===== src/rtl/mem_access_stage.sv =====
// MEM pipeline stage: drives the data-memory req/ack bus, handles size/sign/alignment and stalls.
// Optional build macro MEM_TIMEOUT_EN adds an ack watchdog that aborts after TIMEOUT BUSY cycles.
module mem_access_stage #(
  parameter int unsigned ADDR_W  = 64,
  parameter int unsigned TIMEOUT = 255
) (
  input  logic              clk,
  input  logic              rst,
  input  logic              in_valid,
  input  logic [ADDR_W-1:0] ALU_data,
  input  logic [63:0]       store_data,
  input  logic [2:0]        funct3,
  input  logic              MemRead,
  input  logic              MemWrite,
  input  logic              MemtoReg,
  input  logic              regwrite,
  input  logic [4:0]        EX_MEM_rd,
  output logic              stall,
  output logic              mem_req,
  output logic              mem_we,
  output logic [ADDR_W-1:0] mem_addr,
  output logic [63:0]       mem_wdata,
  output logic [7:0]        mem_wstrb,
  input  logic              mem_ack,
  input  logic [63:0]       mem_rdata,
  output logic              out_valid,
  output logic [63:0]       rd_data,
  output logic [ADDR_W-1:0] ALU_data_out,
  output logic              MemtoReg_out,
  output logic              regwrite_out,
  output logic [4:0]        MEM_WB_rd,
  output logic              access_err
);

  typedef enum logic [0:0] {StIdle, StBusy} state_e;

  state_e            state_q, state_d;
  logic [ADDR_W-1:0] addr_q, addr_d;
  logic [63:0]       wdata_q, wdata_d;
  logic [7:0]        wstrb_q, wstrb_d;
  logic [2:0]        f3_q, f3_d;
  logic              we_q, we_d, mtr_q, mtr_d, rw_q, rw_d;
  logic [4:0]        rd_q, rd_d;

  logic              ov_q, ov_d, err_q, err_d, mtr_out_q, mtr_out_d, rw_out_q, rw_out_d;
  logic [63:0]       rdd_q, rdd_d;
  logic [ADDR_W-1:0] alu_out_q, alu_out_d;
  logic [4:0]        wbrd_q, wbrd_d;

  logic [2:0]  a_in;
  logic        is_mem, illegal, misaligned, bad, start, timeout_hit;
  logic [7:0]  wstrb_in;
  logic [63:0] wdata_in, shifted, load_val;

  assign a_in = ALU_data[2:0];

  always_comb begin
    is_mem     = MemRead | MemWrite;
    illegal    = (MemRead & MemWrite) | (funct3 == 3'b111) | (MemWrite & funct3[2]);
    misaligned = 1'b0;
    wstrb_in   = 8'hFF;
    wdata_in   = store_data;
    case (funct3[1:0])
      2'b00: begin
        wstrb_in = 8'h01 << a_in;
        wdata_in = {8{store_data[7:0]}};
      end
      2'b01: begin
        misaligned = a_in[0];
        wstrb_in   = 8'h03 << a_in;
        wdata_in   = {4{store_data[15:0]}};
      end
      2'b10: begin
        misaligned = |a_in[1:0];
        wstrb_in   = 8'h0F << a_in;
        wdata_in   = {2{store_data[31:0]}};
      end
      default: misaligned = |a_in;
    endcase
    bad   = is_mem & (illegal | misaligned);
    start = is_mem & ~bad;
  end

  always_comb begin
    shifted = mem_rdata >> {addr_q[2:0], 3'b000};
    case (f3_q)
      3'b000:  load_val = {{56{shifted[7]}}, shifted[7:0]};
      3'b001:  load_val = {{48{shifted[15]}}, shifted[15:0]};
      3'b010:  load_val = {{32{shifted[31]}}, shifted[31:0]};
      3'b011:  load_val = shifted;
      3'b100:  load_val = {56'b0, shifted[7:0]};
      3'b101:  load_val = {48'b0, shifted[15:0]};
      3'b110:  load_val = {32'b0, shifted[31:0]};
      default: load_val = '0;
    endcase
  end

`ifdef MEM_TIMEOUT_EN
  localparam int unsigned CntW = ($clog2(TIMEOUT + 1) > 8) ? $clog2(TIMEOUT + 1) : 8;
  logic [CntW-1:0] cnt_q, cnt_d;

  assign timeout_hit = (state_q == StBusy) && !mem_ack && (cnt_q == CntW'(TIMEOUT - 1));
  assign cnt_d       = (state_q == StIdle) ? '0 : cnt_q + 1'b1;

  always_ff @(posedge clk or negedge rst) begin
    if (!rst) cnt_q <= '0;
    else      cnt_q <= cnt_d;
  end
`else
  logic [31:0] unused_timeout;
  assign unused_timeout = TIMEOUT;
  assign timeout_hit    = 1'b0;
`endif

  always_comb begin
    state_d   = state_q;
    addr_d    = addr_q;
    wdata_d   = wdata_q;
    wstrb_d   = wstrb_q;
    f3_d      = f3_q;
    we_d      = we_q;
    mtr_d     = mtr_q;
    rw_d      = rw_q;
    rd_d      = rd_q;
    ov_d      = 1'b0;
    err_d     = 1'b0;
    rw_out_d  = 1'b0;
    rdd_d     = rdd_q;
    alu_out_d = alu_out_q;
    mtr_out_d = mtr_out_q;
    wbrd_d    = wbrd_q;
    case (state_q)
      StIdle: begin
        if (in_valid && start) begin
          state_d = StBusy;
          addr_d  = ALU_data;
          wdata_d = wdata_in;
          wstrb_d = wstrb_in;
          f3_d    = funct3;
          we_d    = MemWrite;
          mtr_d   = MemtoReg;
          rw_d    = regwrite;
          rd_d    = EX_MEM_rd;
        end else if (in_valid) begin
          // Non-memory op or rejected access completes in one cycle.
          ov_d      = 1'b1;
          err_d     = bad;
          rw_out_d  = regwrite & ~bad;
          rdd_d     = '0;
          alu_out_d = ALU_data;
          mtr_out_d = MemtoReg;
          wbrd_d    = EX_MEM_rd;
        end
      end
      StBusy: begin
        if (mem_ack || timeout_hit) begin
          state_d   = StIdle;
          ov_d      = 1'b1;
          err_d     = ~mem_ack;
          rw_out_d  = rw_q & mem_ack;
          rdd_d     = (we_q || !mem_ack) ? '0 : load_val;
          alu_out_d = addr_q;
          mtr_out_d = mtr_q;
          wbrd_d    = rd_q;
        end
      end
      default: state_d = StIdle;
    endcase
  end

  always_ff @(posedge clk or negedge rst) begin
    if (!rst) begin
      state_q   <= StIdle;
      addr_q    <= '0;
      wdata_q   <= '0;
      wstrb_q   <= '0;
      f3_q      <= '0;
      we_q      <= 1'b0;
      mtr_q     <= 1'b0;
      rw_q      <= 1'b0;
      rd_q      <= '0;
      ov_q      <= 1'b0;
      err_q     <= 1'b0;
      rw_out_q  <= 1'b0;
      rdd_q     <= '0;
      alu_out_q <= '0;
      mtr_out_q <= 1'b0;
      wbrd_q    <= '0;
    end else begin
      state_q   <= state_d;
      addr_q    <= addr_d;
      wdata_q   <= wdata_d;
      wstrb_q   <= wstrb_d;
      f3_q      <= f3_d;
      we_q      <= we_d;
      mtr_q     <= mtr_d;
      rw_q      <= rw_d;
      rd_q      <= rd_d;
      ov_q      <= ov_d;
      err_q     <= err_d;
      rw_out_q  <= rw_out_d;
      rdd_q     <= rdd_d;
      alu_out_q <= alu_out_d;
      mtr_out_q <= mtr_out_d;
      wbrd_q    <= wbrd_d;
    end
  end

  // Stall is gated by reset so every output reads 0 while reset is held.
  assign stall        = rst & ((state_q == StBusy) | (in_valid & start));
  assign mem_req      = (state_q == StBusy);
  assign mem_we       = (state_q == StBusy) & we_q;
  assign mem_addr     = {addr_q[ADDR_W-1:3], 3'b000};
  assign mem_wdata    = wdata_q;
  assign mem_wstrb    = wstrb_q;
  assign out_valid    = ov_q;
  assign rd_data      = rdd_q;
  assign ALU_data_out = alu_out_q;
  assign MemtoReg_out = mtr_out_q;
  assign regwrite_out = rw_out_q;
  assign MEM_WB_rd    = wbrd_q;
  assign access_err   = err_q;

endmodule

===== config.mk =====
export PLATFORM = ihp-sg13g2
export DESIGN_NAME = mem_access_stage
export DESIGN_NICKNAME = d
export VERILOG_FILES = /design/src/rtl/mem_access_stage.sv
export SDC_FILE = /design/constraint.sdc
export NUM_CORES = 1
export LEC_CHECK = 0
export ABC_AREA = 1
export ABC_CLOCK_PERIOD_IN_PS = 1400
export BUFFER_PORTS_ARGS = -buffer_cell sg13g2_buf_2
export CORE_UTILIZATION = 35
export CTS_CLUSTER_DIAMETER = 40
export DETAILED_ROUTE_END_ITERATION = 6
export PLACE_DENSITY = 0.55
export SYNTH_ARGS = -nofsm -noshare
export SYNTH_HDL_FRONTEND = slang
export SYNTH_SLANG_ARGS = --single-unit
export TNS_END_PERCENT = 1

===== constraint.sdc =====
create_clock -name clk -period 1.4 [get_ports clk]
set_input_delay 0 -clock clk [delete_from_list [all_inputs] [get_ports clk]]
set_output_delay 0 -clock clk [all_outputs]
set_load 0.02 [all_outputs]

==> impl_metrics.tcl, run 1 <==
set metrics [dict create \
    ff2ff_path_depth 8 \
    routed_wl_um 89500 \
    cp-end-kind "flip-flop" \
    outcome "complete, but fails checks" \
    route.metal4.wl_um 4270 \
    grt_max_degree 17 \
    setup_ws_ns 0.0812 \
    drive_above_1_share_pct 28.0 \
    fin_nets 3122 \
    synth-simple-area-share_pct 26.4 \
    synth_xor_area_share_pct 0 \
    dpl.hpwl_um 70900 \
    r2r_slack_ns 0.09 \
    synthFlopType "dfrbpq_1" \
    drv_fanout 1 \
    hold_class "input pin to asynchronous set/reset pin" \
    cts_buffers 86 \
    initial_utilization_pct 35.3 \
    crit_fanout 8 \
    synth_area_per_cell_sq_um 14.4 \
    synth_compound_area_share_pct 12.9 \
    fillers 4744 \
    maxCapViolCount 0 \
    synthDistinctLibCells 30 \
    multi_input_area_sq_mm 0.0117 \
    violations "max-fanout violations" \
    synth.mux.area_fraction_pct 0.805 \
    drt-metal2-wl_um 46700 \
    clock_sink_count 285 \
    place_ws_ns -0.102 \
    grt_pass1_vias 17500 \
    grt_first_pass_wirelength_um 131000 \
    antennaDiodeCount 0 \
    nWellTaps 0 \
    placed_cell_area_sq_mm 0.0345 \
    synth_area_sq_mm 0.0293 \
    peakVddDrop_uv 38600 \
    row_count 76 \
    critical_path.cell_chain "dlygate4sd3_1 -> buf_2 -> o21ai_1 -> nor2b_2 -> nand3_1 -> nor2_2 -> buf_8 -> buf_2 -> buf_2 -> nor2_1 -> a21oi_1" \
    clockBufferDepth 3 \
    wire_per_inst_um 30.1 \
    topRoutingLayerUsed "Metal5" \
    ys_seq_area_share_pct 47.7 \
    total_power_mw 49.3 \
    cpMostUsedCell "buf_2" \
    postCtsSetupBuffers 0 \
    critPathMaxStageDelay_ns 0.37 \
    die_y_um 324 \
    power_density_mw_per_mm2 1160 \
    skew_ns 0.00910 \
    critPathKind "input pin to flip-flop" \
    drtAntennaViolNets 0 \
    wl_metal3_um 38500 \
    io_pins 484 \
    relSlewSlack_pct 87.0 \
    worst_slew_pin_slew_ns 0.326 \
    post-route-util_pct 51.0 \
    worstSetupStartpointType "input pin" \
    clock_latency_ns 0.32 \
    cts-htree-levels 4 \
    overflow 0 \
    firstDrtPassIters 5 \
    leakage_nw 2920 \
    tritoncts "done" \
    ys_ff_latch 285 \
    layout_worst_path_cycle_share_pct 94.2 \
    syn_inst 2036 \
    seq_area_sq_mm 0.0140 \
    fin_crit_ns 1.32 \
    finalHoldViolCount 0 \
    crit_required_ns 1.60 \
    grt_use_total_pct 10.8 \
    via_per_inst 5.75 \
    place.gp.congestion 0.602 \
    worstPathArrival_ns 1.51 \
    die_x_um 324 \
    grt_antenna_before_repair 0 \
    root_buffer "buf_16" \
    vias 17100 \
    final_cell_mix "buf_2, nand2_1, dfrbpq_1" \
    drt_iter0_markers 1016 \
    fin_cells 2972 \
    ys_warn_count 1 \
    fp.coreArea_sq_mm 0.0830 \
    grt_setup_unrepaired "true" \
    drv_slew 0 \
    slowest_stage "dlygate4sd3_1" \
    drc_errors 0 \
    finalSetupViolCount 0 \
    die_area_sq_mm 0.105 \
    fmax_ghz 0.758 \
    synth_comb_area_leader "simple AND/OR/NAND/NOR gates" \
    design_area_sq_mm 0.0424 \
    io_buffers 480 \
    cts.clk_slew.worst_paths_ns 0.02 \
    synthToLayoutAreaGrowth_pct 44.6 \
    layout_commonest_cell "buf_2" \
    dp_cells 2668 \
]
[what timing repair did]
item | CTS | global route
hold buffers | 158 | 0
setup endpoints to repair | 0 | 67
resized for setup | 0 | 14
endpoints found under the hold margin | 211 | 0
[worst paths after layout]
path / start / to
worst max register to register: addr_q[0]$_DFFE_PN0P_ / rd_data[4]$_DFFE_PN0P_
worst min-delay path: rst / f3_q[0]$_DFFE_PN0P_
max in group asynchronous: rst / ALU_data_out[37]$_DFFE_PN0P_
worst min register to register: rd_data[21]$_DFFE_PN0P_ / rd_data[21]$_DFFE_PN0P_
worst max-delay path: MemWrite / mem_wdata[47]$_DFFE_PN0P_
min in group clk: ALU_data[2] / addr_q[2]$_DFFE_PN0P_
[logic make-up after synthesis]
family / count (synthesis)
flops: 285
compound gates: 403
mux: 13
simple gates: 949
buf+inv: 385
other cells: 1
[routing by layer]
metal,vias up,global-route usage (%)
Metal1,8625,-
Metal5,-,0
Metal2,7942,26.9
Metal4,6,0.704
Metal3,512,16.8
[registers in the layout, summed over array words and instances (netlist names), 3 cells and up]
| name | cells |
|---|---|
| rd_data | 64 |
| rd_q | 5 |
| MEM_WB_rd | 5 |
| addr_q | 64 |
| mem_wdata | 64 |
| mem_wstrb | 8 |
| f3_q | 3 |
| ALU_data_out | 64 |
[through the flow]
step,hold slack (ns),setup TNS (ns)
3_5_place_dp,0.174,-0.341
6_report,0.0413,0
4_1_cts,0.000474,0
3_3_place_gp,0.172,0
2_1_floorplan,0.0859,0
5_1_grt,0.0214,-0.0618
[critical path, delay by kind of cell]
family,cells,cell delay (ns)
buffers and inverters,5,0.87
AND/OR/NAND/NOR,4,0.53
AO/OA/AOI/OAI,2,0.11
[layout make-up]
cell class	count	share of cell area, %
sequential	285	33.0
multi-input combinational	1365	27.7
inverter	166	2.19
clock inverter	29	0.501
tie	3	0.0514
clock buffer	117	11.9
timing repair buffer	1007	24.7
[Yosys cell counts (15+ instances only)]
master / n / area (sq um)
a21oi_1: 110 / 998
a22oi_1: 20 / 217
buf_1: 137 / 994
buf_2: 24 / 218
buf_4: 15 / 218
buf_8: 33 / 778
dfrbpq_1: 285 / 14000
inv_1: 160 / 871
nand2_1: 496 / 3600
nand2_2: 73 / 795
nand2b_1: 41 / 372
nand3_1: 221 / 2000
nor2_1: 75 / 544
nor3_1: 23 / 209
o21ai_1: 258 / 2340
[where the power goes]
group,switching [mW],internal (mW)
registers,1.57,16.3
logic,9.57,6.27
clock network,3.97,11.6
Note: power is estimated with default switching activity, not from simulation.
==> run 2: changes to the inputs <==
--- a/config.mk
+++ b/config.mk
@@ -5,12 +5,11 @@
 export SDC_FILE = /design/constraint.sdc
 export NUM_CORES = 1
 export LEC_CHECK = 0
-export ABC_AREA = 1
 export ABC_CLOCK_PERIOD_IN_PS = 1400
 export BUFFER_PORTS_ARGS = -buffer_cell sg13g2_buf_2
 export CORE_UTILIZATION = 35
-export CTS_CLUSTER_DIAMETER = 40
 export DETAILED_ROUTE_END_ITERATION = 6
+export GPL_ROUTABILITY_DRIVEN = 0
 export PLACE_DENSITY = 0.55
 export SYNTH_ARGS = -nofsm -noshare
 export SYNTH_HDL_FRONTEND = slang
==> run 2 against run 1 <==
The flow now finishes without violations. Via count is 25% lower. Total power is 39% lower. Register-to-register slack worse by 0.07 ns. First-iteration DRC count is 29% lower. Wire length is 14% lower. Clock power is 50% lower. Clock skew is 0.0012 ns lower. Combinational power is 51% lower. Synthesized cell count is 32% lower. Highest routed layer unchanged.
==> impl_metrics.tcl, run 2 <==
set metrics [dict create \
    firstDrtPassIters 5 \
    crit_fanout 7 \
    r2r_slack_ns 0.02 \
    fp.coreArea_sq_mm 0.0789 \
    min_to "mem_wdata[47]$_DFFE_PN0P_" \
    worst_slew_pin_slew_ns 0.289 \
    reg2reg_to "rd_data[55]$_DFFE_PN0P_" \
    reg2reg_from "addr_q[1]$_DFFE_PN0P_" \
    outcome "finished clean" \
    overflow 0 \
    cts_buffers 45 \
    ff2ff_path_depth 8 \
    grt_pass1_vias 14000 \
    drv_fanout 0 \
    grt_max_degree 9 \
    fin_nets 2304 \
    layout_worst_path_cycle_share_pct 98.4 \
    synthFlopType "dfrbpq_1" \
    grt_use_total_pct 9.67 \
    crit_start "addr_q[1]$_DFFE_PN0P_" \
    synth.area.top_cells "dfrbpq_1, mux2_1, o21ai_1, mux4_1, buf_1" \
    row_count 74 \
    maxCapViolCount 0 \
    root_buffer "buf_16" \
    fmax_ghz 0.726 \
    synth_area_per_cell_sq_um 20.3 \
    vias 12900 \
    synth.most_common_cell "mux2_1" \
    grt_first_pass_wirelength_um 111000 \
    clock_latency_ns 0.27 \
    synthToLayoutAreaGrowth_pct 34.1 \
    power_density_mw_per_mm2 798 \
    drtAntennaViolNets 0 \
    placed_cell_area_sq_mm 0.0335 \
    cts-htree-levels 3 \
    antennaDiodeCount 0 \
    min_from "store_data[15]" \
    ys_ff_latch 285 \
    synth.top_cell.area_share_pct 49.9 \
    drc_errors 0 \
    routed_wl_um 77100 \
    via_per_inst 6.13 \
    multi_input_area_sq_mm 0.0122 \
    synthDistinctLibCells 33 \
    grt_antenna_before_repair 0 \
    crit_required_ns 1.54 \
    whs_path_depth 5 \
    grt_setup_unrepaired "true" \
    ys_warn_count 1 \
    post-route-util_pct 47.6 \
    layout_commonest_cell "buf_2" \
    place_ws_ns -0.0313 \
    die_y_um 318 \
    finalSetupViolCount 0 \
    setup_ws_ns 0.0223 \
    finalHoldViolCount 0 \
    wire_per_inst_um 36.7 \
    seq_area_sq_mm 0.0140 \
    die_area_sq_mm 0.101 \
    clockBufferDepth 3 \
    io_buffers 480 \
    io_pins 484 \
    syn_inst 1378 \
    critPathKind "flip-flop to flip-flop" \
    worstSetupStartpointType "flip-flop" \
    cp-end-kind "flip-flop" \
    final_cell_mix "buf_2, mux2_1, dfrbpq_1" \
    initial_utilization_pct 35.5 \
    ys_seq_area_share_pct 49.9 \
    synth_commonest_cells "mux2_1, dfrbpq_1, o21ai_1" \
    relSlewSlack_pct 88.5 \
    synth_area_sq_mm 0.0280 \
    die_x_um 318 \
    nWellTaps 0 \
    hold_class "input pin to flip-flop" \
    total_power_mw 30.0 \
    holdWs_ns 0.0444 \
    worstPathArrival_ns 1.52 \
    fillers 4504 \
    tritoncts "done" \
    leakage_nw 2910 \
    yosys.area.top_type "dfrbpq_1" \
    dpl.hpwl_um 62800 \
    drv_slew 0 \
    drt_iter0_markers 722 \
    cts.clk_slew.worst_paths_ns 0.02 \
    fin_crit_ns 1.38 \
    drive_above_1_share_pct 31.3 \
    design_area_sq_mm 0.0375 \
    clock_sink_count 285 \
    peakVddDrop_uv 17800 \
    skew_ns 0.00792 \
]
[run 2: changes by cell type after synthesis, moves of 25 or more]
cell,before,now
mux2_1,13,354
inv_1,160,10
nor2b_1,2,32
a21oi_1,110,58
nor2_1,75,25
mux4_1,0,25
o21ai_1,258,134
nand2_1,496,61
nand3_1,221,51
buf_8,33,3
nand2_2,73,0
[run 2: layout make-up]
class / instances / share of cell area [%]
Clock buffer: 50 / 5.98
Sequential cell: 285 / 37.2
Inverter: 12 / 0.261
Timing Repair Buffer: 851 / 24.1
Multi-Input combinational cell: 898 / 32.5
Tie cell: 3 / 0.0580
[run 2: metrics by stage]
step	std cells	TNS [ns]
after detailed placement	1941	-0.302
after floorplan	1380	0
after global placement	1941	0
final	2099	0
after global routing	2099	-0.496
after CTS	2098	0
[run 2: worst max path at each step]
stage                     slack, ns                      end
after floorplan                 0.1  rd_data[38]$_DFFE_PN0P_
after global placement         0.01  rd_data[53]$_DFFE_PN0P_
after detailed placement      -0.03  rd_data[52]$_DFFE_PN0P_
after CTS                     0.004  rd_data[52]$_DFFE_PN0P_
after global routing          -0.05  rd_data[48]$_DFFE_PN0P_
final                          0.02  rd_data[55]$_DFFE_PN0P_
[run 2: where the power goes]
group          switching, mW  internal [mW]
Sequential             0.893           13.6
Combinational           3.81           3.93
Clock                   2.54           5.14
Total                   7.25           22.7
[run 2: metal layers]
metal | global-route usage (%) | up-vias | routed length, um
Metal3 | 15.9 | 250 | 35000
Metal1 | - | 6548 | -
Metal2 | 23.1 | 6071 | 40000
Metal5 | 0.0540 | - | 122
Metal4 | 0.311 | 4 | 1980
[run 2: cell families after synthesis]
family | after synthesis | share of synthesized area [%]
compound gates | 226 | 7.68
buf+inv | 194 | 6.67
flops | 285 | 49.9
mux | 379 | 26.4
other cells | 1 | 0.0259
simple gates | 293 | 9.39
[run 2: critical path, cell delays in order (launching register included)]
cell and delay, ns:
dfrbpq_2 0.19, buf_2 0.12, mux2_1 0.18, a22oi_1 0.13, a21oi_1 0.10, a221oi_1 0.21, buf_4 0.17, buf_1 0.08
nand3_1 0.07
[run 2: what timing repair did]
action | CTS | global route
hold buffers | 106 | 0
setup endpoints to repair | 16 | 52
gates cloned | 0 | 0
pin swaps | 1 | 0
endpoints found under the hold margin | 168 | 0
setup buffers | 1 | 1
resized for setup | 2 | 12
